## src/rtl/core_pkg.sv

```systemverilog
// Core-wide constants and the fetch/decode hand-off record shared by
// the fetch queue and the decode stage.
package core_pkg;

    localparam int XLEN = 64;
    localparam int ILEN = 32;

    typedef struct packed {
        logic [XLEN-1:0] pc;
        logic [ILEN-1:0] inst;
    } fetch_entry_t;

endpackage : core_pkg

```

## src/rtl/fetch_queue_chk.sv

```systemverilog
// Invariant checker for the fetch queue control state.
module fetch_queue_chk #(
    parameter int DEPTH = 4,
    parameter int CW    = $clog2(DEPTH + 1)
) (
    input logic          clk,
    input logic          reset,
    input logic [CW-1:0] count,
    input logic          dec_valid,
    input logic          stall,
    input logic          push
);

    a_count_bound: assert property (@(posedge clk) disable iff (reset)
        count <= CW'(DEPTH));

    a_valid_count: assert property (@(posedge clk) disable iff (reset)
        dec_valid == (count != {CW{1'b0}}));

    a_no_push_stall: assert property (@(posedge clk) disable iff (reset)
        !(push && stall));

endmodule : fetch_queue_chk

```

## src/rtl/fetch_queue_ctrl.sv

```systemverilog
// Pointer, count and handshake control for the fetch queue: decodes
// push/pop/flush and produces the registered stall and dec_valid flags.
module fetch_queue_ctrl #(
    parameter int DEPTH = 4,
    parameter int PW    = $clog2(DEPTH),
    parameter int CW    = $clog2(DEPTH + 1)
) (
    input  logic          clk,
    input  logic          reset,
    input  logic          redirect,
    input  logic          dec_ready,
    output logic          push,
    output logic          pop,
    output logic [PW-1:0] rd_ptr,
    output logic [PW-1:0] wr_ptr,
    output logic [CW-1:0] count,
    output logic          stall,
    output logic          dec_valid
);

    logic [PW-1:0] rd_ptr_r;
    logic [PW-1:0] wr_ptr_r;
    logic [CW-1:0] count_r;
    logic          stall_r;
    logic          dec_valid_r;

    logic          push_s;
    logic          pop_s;
    logic [PW-1:0] rd_ptr_next_s;
    logic [PW-1:0] wr_ptr_next_s;
    logic [CW-1:0] count_next_s;

    // Handshake decode; stall and dec_valid come only from registered state.
    always_comb begin
        push_s = 1'b0;
        pop_s  = 1'b0;
        if (!reset && !redirect) begin
            push_s = !stall_r;
            pop_s  = dec_valid_r && dec_ready;
        end else begin
            push_s = 1'b0;
            pop_s  = 1'b0;
        end
    end

    // Next pointers and count; a flush wins over any push or pop.
    always_comb begin
        rd_ptr_next_s = rd_ptr_r;
        wr_ptr_next_s = wr_ptr_r;
        count_next_s  = count_r;
        if (redirect) begin
            rd_ptr_next_s = {PW{1'b0}};
            wr_ptr_next_s = {PW{1'b0}};
            count_next_s  = {CW{1'b0}};
        end else begin
            rd_ptr_next_s = pop_s  ? rd_ptr_r + PW'(1) : rd_ptr_r;
            wr_ptr_next_s = push_s ? wr_ptr_r + PW'(1) : wr_ptr_r;
            case ({push_s, pop_s})
                2'b10:   count_next_s = count_r + CW'(1);
                2'b01:   count_next_s = count_r - CW'(1);
                default: count_next_s = count_r;
            endcase
        end
    end

    // State register; flags are registered from the next count so they track count exactly.
    always_ff @(posedge clk) begin
        if (reset) begin
            rd_ptr_r    <= {PW{1'b0}};
            wr_ptr_r    <= {PW{1'b0}};
            count_r     <= {CW{1'b0}};
            stall_r     <= 1'b0;
            dec_valid_r <= 1'b0;
        end else begin
            rd_ptr_r    <= rd_ptr_next_s;
            wr_ptr_r    <= wr_ptr_next_s;
            count_r     <= count_next_s;
            stall_r     <= (count_next_s == CW'(DEPTH));
            dec_valid_r <= (count_next_s != {CW{1'b0}});
        end
    end

    assign push      = push_s;
    assign pop       = pop_s;
    assign rd_ptr    = rd_ptr_r;
    assign wr_ptr    = wr_ptr_r;
    assign count     = count_r;
    assign stall     = stall_r;
    assign dec_valid = dec_valid_r;

endmodule : fetch_queue_ctrl

```

## src/rtl/fetch_queue.sv

```systemverilog
// Fetch-to-decode queue: buffers every {inst, PC} pair fetch presents while
// not stalled, hands entries to decode in order, and flushes on redirect.
module fetch_queue
    import core_pkg::*;
#(
    parameter int DEPTH = 4,
    parameter int XLEN  = core_pkg::XLEN,
    parameter int ILEN  = core_pkg::ILEN
) (
    input  logic                       clk,
    input  logic                       reset,
    input  logic [ILEN-1:0]            inst_in,
    input  logic [XLEN-1:0]            pc_in,
    input  logic                       redirect,
    output logic                       stall,
    output logic                       dec_valid,
    input  logic                       dec_ready,
    output logic [ILEN-1:0]            dec_inst,
    output logic [XLEN-1:0]            dec_pc,
    output logic [$clog2(DEPTH+1)-1:0] occupancy
);

    localparam int PW = $clog2(DEPTH);
    localparam int CW = $clog2(DEPTH + 1);

    fetch_entry_t  mem_r [DEPTH];

    logic          push_s;
    logic          pop_s;
    logic [PW-1:0] rd_ptr_s;
    logic [PW-1:0] wr_ptr_s;
    logic [CW-1:0] count_s;
    logic          stall_s;
    logic          dec_valid_s;

    fetch_queue_ctrl #(
        .DEPTH (DEPTH)
    ) u_ctrl (
        .clk       (clk),
        .reset     (reset),
        .redirect  (redirect),
        .dec_ready (dec_ready),
        .push      (push_s),
        .pop       (pop_s),
        .rd_ptr    (rd_ptr_s),
        .wr_ptr    (wr_ptr_s),
        .count     (count_s),
        .stall     (stall_s),
        .dec_valid (dec_valid_s)
    );

    // Entry storage; cleared on reset so the head reads as zero afterwards.
    always_ff @(posedge clk) begin
        if (reset) begin
            for (int i = 0; i < DEPTH; i++) begin
                mem_r[i] <= '{pc: {XLEN{1'b0}}, inst: {ILEN{1'b0}}};
            end
        end else if (push_s) begin
            mem_r[wr_ptr_s] <= '{pc: pc_in, inst: inst_in};
        end else begin
            mem_r[wr_ptr_s] <= mem_r[wr_ptr_s];
        end
    end

    assign dec_inst  = mem_r[rd_ptr_s].inst;
    assign dec_pc    = mem_r[rd_ptr_s].pc;
    assign stall     = stall_s;
    assign dec_valid = dec_valid_s;
    assign occupancy = count_s;

    fetch_queue_chk #(
        .DEPTH (DEPTH)
    ) u_chk (
        .clk       (clk),
        .reset     (reset),
        .count     (count_s),
        .dec_valid (dec_valid_s),
        .stall     (stall_s),
        .push      (push_s)
    );

    logic unused_pop_s;
    assign unused_pop_s = pop_s;

endmodule : fetch_queue

```

## config.mk

```make
export PLATFORM = asap7
export DESIGN_NAME = fetch_queue
export DESIGN_NICKNAME = d
export VERILOG_FILES = /design/src/rtl/core_pkg.sv /design/src/rtl/fetch_queue_chk.sv /design/src/rtl/fetch_queue_ctrl.sv /design/src/rtl/fetch_queue.sv
export SDC_FILE = /design/constraint.sdc
export NUM_CORES = 1
export LEC_CHECK = 0
export BUFFER_PORTS_ARGS = -buffer_cell BUFx3_ASAP7_75t_R
export CAP_MARGIN = 20
export CORE_UTILIZATION = 35
export CORNER = TC
export CTS_CLUSTER_DIAMETER = 20
export CTS_CLUSTER_SIZE = 24
export DETAILED_ROUTE_END_ITERATION = 6
export GPL_TIMING_DRIVEN = 0
export PLACE_DENSITY = 0.62
export SLEW_MARGIN = 20
export SYNTH_ARGS = -nofsm -noshare
export SYNTH_HDL_FRONTEND = slang
export SYNTH_SLANG_ARGS = --single-unit
```

## constraint.sdc

```tcl
# times in ps, capacitances in fF
create_clock -name clk -period 307 [get_ports clk]
set_input_delay 61.4 -clock clk [delete_from_list [all_inputs] [get_ports clk]]
set_output_delay 61.4 -clock clk [all_outputs]
set_load 2 [all_outputs]
```

; ---- Word level (Yosys, flattened, before mapping)
; Memory sizes are Yosys's and may differ from the RTL's. A register that Yosys moved wholly into a read port is not among the register bits.
; Index checks and enable logic that the tools add are counted.
[totals]
regBits = 9
ram_bits = 384
in_bits = 100
output_inout_bits = 101
memories = 1
[mem_list]
columns = name, words, width, rd, rd_clocked_by_memory_dff, wr, line_no
row1 = mem_r, 4, 96, 1, 1, 4, fetch_queue.sv:26  ; fetch_entry_t mem_r [DEPTH];
[classes]
add_sub_neg = 4
eq_ne = 4
muxes = 18
bitwise_logic = 1
n_reduce_logical = 9
[ops]
columns = operator, n
row1 = 96-bit 2-to-1 mux, 2
row2 = 96-bit OR reduction, 1
row3 = 1-bit 2-to-1 mux, 11
row4 = 2-bit 2-to-1 mux, 3
row5 = 3-bit one-hot mux with 2 select lines, 1
row6 = "2-bit by 1-bit adder with 2-bit output, second input constant", 2
row7 = "3-bit by 1-bit adder with 3-bit output, second input constant", 1
row8 = "3-bit equality test, second input constant", 1
row9 = 1-bit logical NOT, 3
row10 = 3-bit 2-to-1 mux, 1
row11 = 3-bit nonzero test, 1
row12 = "3-bit by 1-bit subtractor with 3-bit output, second input constant", 1
row13 = "2-bit by 1-bit equality test with 1-bit output, second input constant", 1
row14 = "2-bit equality test, second input constant", 1
row15 = 1-bit logical AND, 2
row16 = 2-bit AND reduction, 1
row17 = 2-bit OR reduction, 1
row18 = 0-bit inequality test, 1
row19 = 1-bit OR, 1

; ---- Depth between registers and ports, before layout
; Gate-level depths: netlist of the first run.
[depth]
word_depth = 10
mapped_depth = 9
ltp_nobuf = 9

; ---- By module
; Synthesis of the first run repeated with hierarchy kept, for this count alone.
[hier_totals]
hier_cells = 2654
area_unflattened_um2 = 312.347
[by_module_without_submodules]
columns = mod, instances, cells_each, area_per_inst_um2, seq_area_each_um2
row1 = fetch_queue, 1, 2598, 305.203, 111.974
row2 = fetch_queue_ctrl, 1, 56, 7.144, 2.624

; ---- Worst setup path before layout of the first run
; OpenSTA, ideal clock, no wires.
[synth_path]
kind = input port to flip-flop
start = input port redirect
end = register u_ctrl.dec_valid_r, in the netlist u_ctrl.dec_valid
t_arrival_ps = 271.3
required_time_ps = 287.0
path_slack_ps = 15.7
stages = 9
path_buffers = 1
cell_sequence = OR2x2 -> BUFx6f -> OR3x1 -> FAx1 -> INVx1 -> AND4x1 -> OR3x1 -> AOI21x1 -> AO31x2
[synth_via]
elab_chain_len = 7
[synth_lines]
columns = element, line_no
row1 = "start, declared", fetch_queue.sv:14  ; input logic redirect,
row2 = 1-bit logical NOT, fetch_queue_ctrl.sv:37  ; if (!reset && !redirect) begin
row3 = 1-bit logical AND, fetch_queue_ctrl.sv:37
row4 = 1-bit 2-to-1 mux, fetch_queue_ctrl.sv:37
row5 = 2-bit by 1-bit equality test with 1-bit output / 2-bit equality test (equally long branches), fetch_queue_ctrl.sv:58  ; case ({push_s, pop_s})
row6 = 3-bit one-hot mux with 2 select lines, fetch_queue_ctrl.sv:58
row7 = 3-bit 2-to-1 mux (*), fetch_queue_ctrl.sv:51  ; if (redirect) begin
row8 = 3-bit nonzero test (*), fetch_queue_ctrl.sv:79  ; dec_valid_r <= (count_next_s != {CW{1'b0}});
row9 = "end signal, assigned", fetch_queue_ctrl.sv:79
row10 = "end, declared", fetch_queue_ctrl.sv:25  ; logic dec_valid_r;
; Mark *: on every way between the ends. The rest lies on a longest branch, timed or not.
; A chain may end at the register's enable or synchronous reset.

==> flow_summary.yaml, run 1 <==
outcome:
  outcome: "finished with violations"
  violations: "negative setup slack"
drt:
  wl_m4_um: 688
  drt_iter0_markers: 418
  finalWirelength_um: 7110
  dr.pass1.iters: 4
  wl_m2_um: 2900
  vias_per_cell: 7.57
  num_vias: 20222
  ant_nets: 0
  wl_per_cell_um: 2.66
  m3RoutedLength_um: 3380
  drt_drc_violations_left: 0
timing:
  fin_setup_tns_ps: -7364
  max-slew-margin-rel: 0.722
  hold_viol: 0
  worst_slack_ps: -83.9
  timing.final.crit_share: 1.27
  skew_ps: 10.6
  setup_viol: 96
  slew_violations: 0
  min_period_ps: 391
  fmax_mhz: 2560
  rsz0062_at_grt: "true"
  worst_pin_slew_ps: 89.1
synthesis:
  synthDistinctLibCells: 27
  yosysWarnings: 1
  async_reset_ff_frac: 0
  yosysTopAreaCell: "DFFHQNx1"
  synthesis.nets: 2188
  synth_seq_cells: 395
  synth.area.top_cells: "DFFHQNx1 42%, OAI21x1 12%, OA21x2 11%"
  synth_common_cells: "395 x DFFHQNx1, 291 x OAI21x1, 290 x OA21x2, 202 x INVx1, 193 x NOR2x1"
  synth_top_area_frac: 0.421
  ys_seq_area_frac: 0.421
  yosysMostFrequentCell: "DFFHQNx1"
  postSynthCellCount: 2087
  avgSynthCellArea_um2: 0.131
  synth_ff_type: "DFFHQNx1"
  syn_area_um2: 273
critical_path:
  startpoint_type: "flip-flop"
  worstPathArrival_ps: 329
  slowest_stage: "DFFHQNx1"
  path_class: "flip-flop to primary output"
  path_cells: "BUFx6f > BUFx6f > BUFx6f > OA211x2 > AO21x1 > BUFx3"
  cp_max_fo: 10
  cp-end-kind: "primary output"
  critPathMaxStageDelay_ps: 56
  critical_path_required_ps: 246
  path_common_cell: "BUFx6f"
finish:
  antenna_cells: 0
  nFillCells: 3725
  area_delta_synth_final_pct: 16.4
  post-route-util: 0.410
  layout.nets: 2513
  drive_above_1_share: 0.388
  fin_area_um2: 318
global_route:
  grt_pass1_wl_um: 10600
  grt_start_max_net_pins: 25
  grt_use_total: 0.0932
  grt-ovfl-total: 0
  grt_pass1_vias: 18725
cts:
  cts-htree-levels: 1
  cts_tree: "done"
  clkSlewWorstSetupHoldPaths_ps: 22
  clkLatencyLatePin_ps: 94
  root_buffer: "BUFx8"
  numCtsBuffers: 20
  numClockSinks: 395
  cts_buffer_depth: 3
pwr:
  p_total_uw: 3210
  seqPwrFrac: 0.532
  switchingPower_uw: 840
  netSwitchingFraction: 0.261
  powerDensity_mw_per_mm2: 10100
  p_clk_frac: 0.295
  pwr-share-comb: 0.173
  peakVddDrop_mv: 5.18
  p_leak_uw: 0.325
  p_int_uw: 2370
die:
  start_util: 0.352
  dieArea_um2: 897
  core_um2: 776
  die_height_um: 29.9
  ios: 201
  die_w_um: 29.9
  rows: 103
run:
  drv_cap: 0
placed_design:
  place_ws_ps: -103
  port_buffers: 200
  place_congestion: 0.559
  dp_hpwl_um: 5200
  dpl_cell_area_um2: 298
worst_hold_path:
  hp-class: "input pin to flip-flop"
[power groups by stage]
stage	Sequential, µW	Clock (µW)	Combinational, µW
after global routing	1710	994	586
after detailed placement	1760	0	534
after CTS	1710	955	560
final	1710	948	557
after floorplan	1760	0	367
after global placement	1760	0	529
[per-layer routing]
layer,up-vias,track usage,part of all wire
M5,2,0.0118,0.019
M4,132,0.0241,0.097
M3,1068,0.190,0.48
M6,0,0,0
M7,-,0,0
M2,11238,0.227,0.41
M1,7782,-,-
[final timing paths]
kind | start | to | slack, ps | depth (start not counted)
hold reg to reg | mem_r[0][50] | mem_r[0][50] | 67 | 2
hold / removal | pc_in[55] | mem_r[3][87] | 9 | 3
setup reg to reg | u_ctrl.dec_valid | u_ctrl.dec_valid | 9 | 9
setup / recovery | flip-flop | dec_pc[28] | -84 | 6
[sequential cells by signal, summed over array words and instances (netlist names), named ones only]
signal            count
u_ctrl.count          3
u_ctrl.wr_ptr         2
mem_r               384
u_ctrl.rd_ptr         2
u_ctrl.stall          1
u_ctrl.dec_valid      1
[layout make-up]
class	count	area, µm²	share of cell area
clock buffer	21	6.30	0.0198
multi-input combinational	1288	132	0.415
sequential	395	115	0.362
buffer	200	22.3	0.0700
tap	258	7.52	0.0237
clock inverter	1	0.408	0.00128
timing repair buffer	304	25.5	0.0803
inverter	203	8.95	0.0281
[placed cells by master (no fill, tap or decap), types with 6 or more instances in the layout]
cell type and instances:
AO21x1 189, AO32x1 96, BUFx12f 27, BUFx16f 18, BUFx2 193, BUFx3 245
BUFx4f 16, BUFx6f 23, DFFHQNx1 393, INVx1 200, NAND2x1 97, NOR2x1 193
OA211x2 99, OA21x2 290, OAI21x1 291, OR3x1 6
[cells by family (layout without fill, tap and decap cells)]
group,after synthesis,after routing,share of synthesized area
compound gates,971,971,0.379
xor+xnor,4,4,0.00235
flops,395,395,0.421
fa+ha+maj,1,1,0.000747
buf+inv,404,729,0.0964
simple gates,312,312,0.100
[critical path, delay by kind of cell, from the launching register on]
family | cells | cell delay, ps
buf+inv | 4 | 110
flops | 1 | 56
compound gates | 2 | 62
[through the flow]
stage,hold slack [ps],cells
4_1_cts,6.03,2669
6_report,8.75,2670
3_5_place_dp,67.2,2545
2_1_floorplan,64.2,2087
5_1_grt,3.66,2670
3_3_place_gp,66.9,2545
[what timing repair did]
action | 4_1_cts | 5_1_grt
pin swaps | 0 | 1
setup buffers | 5 | 1
gates resized for setup | 141 | 15
setup endpoints to repair | 124 | 228
gates cloned | 2 | 0
hold endpoints to repair | 384 | 0
hold buffers | 96 | 0
Power figures use the tool's default switching activity.
==> run 2, diff against run 1 <==
--- a/config.mk
+++ b/config.mk
@@ -7,13 +7,16 @@
 export LEC_CHECK = 0
 export BUFFER_PORTS_ARGS = -buffer_cell BUFx3_ASAP7_75t_R
 export CAP_MARGIN = 20
+export CELL_PAD_IN_SITES_DETAIL_PLACEMENT = 1
+export CELL_PAD_IN_SITES_GLOBAL_PLACEMENT = 1
 export CORE_UTILIZATION = 35
 export CORNER = TC
 export CTS_CLUSTER_DIAMETER = 20
 export CTS_CLUSTER_SIZE = 24
 export DETAILED_ROUTE_END_ITERATION = 6
 export GPL_TIMING_DRIVEN = 0
-export PLACE_DENSITY = 0.62
+export PLACE_DENSITY = 0.72
+export REMOVE_ABC_BUFFERS = 1
 export SLEW_MARGIN = 20
 export SYNTH_ARGS = -nofsm -noshare
 export SYNTH_HDL_FRONTEND = slang
==> run 2 against run 1 <==
  * Register-to-register slack worse by 14 ps
  * Wire length increased by 4.7%
  * Largest power group unchanged
  * Via count rose by 3.3%
  * The run still ends with negative setup slack unresolved
  * Critical endpoint is now dec_pc[40]
  * Worst setup slack worse by 63 ps
  * Non-clock buffer count rose by 29
==> flow_summary.yaml, run 2 (synthesis gave the netlist of run 1 again) <==
critical_path:
  startpoint_type: "flip-flop"
  worstPathArrival_ps: 393
  reg2reg_to: "mem_r[0][54]"
  path_class: "flip-flop to primary output"
  cp_max_fo: 7
  rrSetupSlack_ps: -6
  critical_path_required_ps: 246
  reg2reg_depth: 10
  reg2reg_from: "u_ctrl.wr_ptr[1]"
  cp-endpoint: "dec_pc[40]"
  cp-end-kind: "primary output"
placed_design:
  dp_hpwl_um: 4170
  place_congestion: 0.517
  place_inst: 2423
  port_buffers: 200
  dpl_cell_area_um2: 301
cts:
  cts_buffer_depth: 3
  cts-htree-levels: 1
  clkSlewWorstSetupHoldPaths_ps: 22
  numClockSinks: 395
  numCtsBuffers: 20
  root_buffer: "BUFx8"
  cts_tree: "done"
  clkLatencyLatePin_ps: 95
timing:
  hold_viol: 0
  worst_pin_slew_ps: 205
  slew_violations: 0
  min_period_ps: 454
  worst_slack_ps: -147
  max-slew-margin-rel: 0.359
  fmax_mhz: 2200
  skew_ps: 11.5
  setup_viol: 192
  timing.final.crit_share: 1.48
  rsz0062_at_grt: "true"
drt:
  dr.pass1.iters: 4
  num_vias: 20891
  ant_nets: 0
  wl_m2_um: 2940
  m3RoutedLength_um: 3790
  highest_layer: "M5"
  finalWirelength_um: 7440
  vias_per_cell: 7.71
  wl_m4_um: 544
  drt_drc_violations_left: 0
  wl_per_cell_um: 2.75
  drt_iter0_markers: 438
finish:
  regArea_um2: 115
  antenna_cells: 0
  largestRegisters: "mem_r: 384 flops, u_ctrl.count: 3 flops"
  multiInputGateArea_um2: 133
  top_register: "mem_r"
  layoutNonFillerInstCount: 2708
  largest_reg_flops: 384
  final_cell_mix: "393 x DFFHQNx1, 291 x OA21x2, 291 x OAI21x1"
  nFillCells: 4566
  fin_area_um2: 344
  final_common_cell: "DFFHQNx1"
  area_delta_synth_final_pct: 25.8
  drive_above_1_share: 0.405
  layout.nets: 2544
die:
  dieArea_um2: 897
  start_util: 0.352
  core_um2: 776
  ios: 201
  die_height_um: 29.9
  rows: 103
  die_w_um: 29.9
global_route:
  grt-ovfl-total: 0
  grt_use_total: 0.0927
  grt_start_max_net_pins: 84
  grt_pass1_wl_um: 10800
  grt_pass1_vias: 19832
pwr:
  p_int_uw: 2430
  peakVddDrop_mv: 4.54
  switchingPower_uw: 859
  seqPwrFrac: 0.520
  powerDensity_mw_per_mm2: 9560
  netSwitchingFraction: 0.261
  p_leak_uw: 0.400
  p_clk_frac: 0.299
  pwr-share-comb: 0.182
run:
  drv_cap: 0
worst_hold_path:
  hp-class: "input pin to flip-flop"
outcome:
  violations: "negative setup slack"
  outcome: "finished with violations"
-- run 2: layout make-up --
| type | instances | share of cell area |
|---|---|---|
| timing repair inverter | 1 | 0.000339 |
| timing repair buffer | 533 | 0.207 |
| clock inverter | 1 | 0.00119 |
| multi-input combinational | 1289 | 0.388 |
| clock buffer | 28 | 0.0198 |
| sequential | 395 | 0.335 |
| tap | 258 | 0.0219 |
| inverter | 203 | 0.0271 |
-- run 2: metal layers --
metal,GRT usage,vias to the layer above
M1,-,7853
M7,0,-
M4,0.0180,136
M6,0,0
M2,0.216,11948
M3,0.200,954
M5,0.0130,0
-- run 2: critical path, stage by stage, from the launching register on --
cell and delay [ps]:
DFFHQNx3 82, BUFx16f 30, BUFx16f 20, BUFx16f 20, BUFx16f 21, BUFx12f 20
BUFx6f 20, OA211x2 30, AO21x1 27, BUFx3 22
-- run 2: how the worst min path moves through the flow --
| stage | from | to | slack [ps] | cells after the start |
|---|---|---|---|---|
| 2_1_floorplan | u_ctrl.count[2] | u_ctrl.count[2] | 65 | 2 |
| 3_3_place_gp | mem_r[0][10] | mem_r[0][10] | 67 | 2 |
| 3_5_place_dp | mem_r[0][61] | mem_r[0][61] | 67 | 2 |
| 4_1_cts | pc_in[39] | mem_r[3][71] | 0.6 | 3 |
| 5_1_grt | inst_in[15] | mem_r[1][15] | 0.8 | 3 |
| 6_report | inst_in[15] | mem_r[1][15] | 5 | 3 |
-- run 2: power groups by stage --
stage          clock (µW)  combinational, µW  sequential, µW
6_report              983                598            1710
5_1_grt              1040                626            1710
4_1_cts               994                579            1710
3_5_place_dp            0                535            1760
3_3_place_gp            0                581            1760
2_1_floorplan           0                366            1760
-- run 2: metrics by stage --
step	worst slack, ps	hold slack [ps]	power, µW	TNS (ps)	util
6_report	-147	5.05	3290	-12295	0.443
5_1_grt	-165	0.785	3370	-14201	0.443
4_1_cts	-154	0.556	3280	-12319	0.430
3_5_place_dp	-223	67.0	2300	-60861	0.388
3_3_place_gp	-1661	66.8	2340	-623282	0.362
2_1_floorplan	-1242	64.7	2120	-240989	-
-- run 2: repair_timing --
action                                  CTS  global route
setup buffers                            55            42
hold endpoints to repair                386             0
hold buffers                            103             0
pin swaps                                21            21
cloned                                   48            25
endpoints found under the setup margin  385           261
gates resized for setup                 151            92
==> run 3, diff against run 2 <==
--- a/config.mk
+++ b/config.mk
@@ -15,7 +15,7 @@
 export CTS_CLUSTER_SIZE = 24
 export DETAILED_ROUTE_END_ITERATION = 6
 export GPL_TIMING_DRIVEN = 0
-export PLACE_DENSITY = 0.72
+export PLACE_DENSITY_LB_ADDON = 0.2
 export REMOVE_ABC_BUFFERS = 1
 export SLEW_MARGIN = 20
 export SYNTH_ARGS = -nofsm -noshare
==> run 3 against run 2 <==
  * The flow still finishes with violations (negative setup slack)
  * Sequential share of layout area up 0.12 points
  * Register-to-register slack worse by 10 ps
  * Maximum frequency up 4.0%
  * Global-route usage up 0.26 points
  * Combinational power up 0.8%
  * Design area down 0.34%
  * Worst hold slack better by 2.3 ps
  * Sequential power about the same
  * Flip-flop and latch count unchanged
  * Non-clock buffer count up 1
  * Wire length about the same
  * Critical endpoint is now dec_pc[44]
==> flow_summary.yaml, run 3 (synthesis gave the netlist of run 1 again) <==
critical_path:
  cp_top_family: "buffers and inverters"
  path_cells: "BUFx16f > BUFx16f > BUFx16f > BUFx8 > BUFx12f > OA211x2 > AO21x1 > BUFx3"
  path_common_cell: "BUFx16f"
  slowest_stage: "DFFHQNx3"
  worstPathArrival_ps: 375
  critPathMaxStageDelay_ps: 76
  path_class: "flip-flop to primary output"
  critical_path_required_ps: 246
  startpoint_type: "flip-flop"
  cp-end-kind: "primary output"
  crit_buf_inv: 6
  cp_max_fo: 8
global_route:
  grt_use_total: 0.0953
  grt_pass1_vias: 19481
  grt_pass1_wl_um: 10900
  grt_start_max_net_pins: 75
  grt-ovfl-total: 0
timing:
  min_period_ps: 437
  skew_ps: 10.5
  max-slew-margin-rel: 0.163
  setup_viol: 162
  worst_pin_slew_ps: 268
  worst_slack_ps: -130
  hold_viol: 0
  timing.final.crit_share: 1.42
  rsz0062_at_grt: "true"
  slew_violations: 0
  fmax_mhz: 2290
die:
  dieArea_um2: 897
  core_um2: 776
  die_w_um: 29.9
  start_util: 0.352
  ios: 201
  rows: 103
  die_height_um: 29.9
placed_design:
  port_buffers: 200
  dpl_cell_area_um2: 302
  place_congestion: 0.512
  dp_hpwl_um: 4210
outcome:
  outcome: "finished with violations"
  violations: "negative setup slack"
drt:
  wl_m4_um: 490
  dr.pass1.iters: 4
  finalWirelength_um: 7450
  vias_per_cell: 7.61
  drt_drc_violations_left: 0
  m3RoutedLength_um: 3610
  wl_per_cell_um: 2.75
  ant_nets: 0
  wl_m2_um: 3170
  drt_iter0_markers: 352
  num_vias: 20589
pwr:
  p_leak_uw: 0.397
  powerDensity_mw_per_mm2: 9620
  p_total_uw: 3300
  peakVddDrop_mv: 4.93
cts:
  clkLatencyLatePin_ps: 94
  cts_buffer_depth: 3
  numCtsBuffers: 20
  cts_tree: "done"
  clkSlewWorstSetupHoldPaths_ps: 21
  cts-htree-levels: 1
  numClockSinks: 395
  root_buffer: "BUFx8"
finish:
  antenna_cells: 0
  area_delta_synth_final_pct: 25.4
  fin_area_um2: 343
  largest_reg_flops: 384
  top_register: "mem_r"
  drive_above_1_share: 0.400
  final_cell_mix: "393 x DFFHQNx1, 291 x OAI21x1, 290 x OA21x2"
  final_common_cell: "DFFHQNx1"
  largestRegisters: "mem_r: 384 flops, u_ctrl.count: 3 flops"
  layout.nets: 2543
  post-route-util: 0.441
run:
  drv_cap: 0
worst_hold_path:
  hp-class: "input pin to flip-flop"
## run 3: cell count changes in the layout (fill, tap and decap cells not counted), sizes merged
| cell | change |
|---|---|
| CKINVDC | -1 |
| BUF | +1 |
| OA21 | -1 |
## run 3: through the flow
stage	instances	hold WS [ps]	setup slack, ps	TNS, ps
floorplan	1886	64.7	-1242	-240989
global placement	2344	66.9	-1702	-644733
detailed placement	2427	67.0	-239	-69289
CTS	2662	1.68	-138	-12243
global route	2707	0.472	-144	-13482
finish	2707	7.39	-130	-12183
## run 3: layout make-up
| type | count | area, µm² |
|---|---|---|
| clock buffer | 28 | 6.81 |
| inverter | 203 | 9.08 |
| fill | 4629 | 434 |
| timing repair buffer | 534 | 71.2 |
| sequential | 395 | 115 |
| tap | 258 | 7.52 |
| clock inverter | 1 | 0.408 |
| multi-input combinational | 1288 | 133 |
## run 3: worst paths after layout
path | slack (ps) | end | cells after the start | start
worst max register to register | -16 | mem_r[1][44] | 11 | u_ctrl.stall
worst min register to register | 65 | mem_r[0][14] | 2 | mem_r[0][14]
worst min-delay path | 7 | mem_r[0][4] | 3 | inst_in[4]
worst max-delay path | -130 | dec_pc[44] | 8 | flip-flop
## run 3: tightest hold or removal path, stage by stage
cell and delay, ps:
BUFx2 15, BUFx3 18, OA21x2 23
## run 3: report_power, final
| part | internal (µW) | switching, µW | leakage [µW] |
|---|---|---|---|
| clock | 463 | 525 | 0.0106 |
| sequential | 1640 | 68.0 | 0.0884 |
| combinational | 333 | 269 | 0.298 |
## run 3: timing repair
item                                   in CTS  in global routing
setup buffers                              72                 36
cloned                                     49                 16
endpoints found under the hold margin     386                  0
setup endpoints to repair                 422                273
hold buffers                               97                  0
resized for setup                         135                 28
pin swaps                                  58                 25
## run 3: per-layer routing
metal | part of all wire | global-route usage
M4 | 0.066 | 0.0155
M3 | 0.48 | 0.197
M6 | 0 | 0
M7 | 0 | 0
M2 | 0.42 | 0.233
M5 | 0.025 | 0.0163
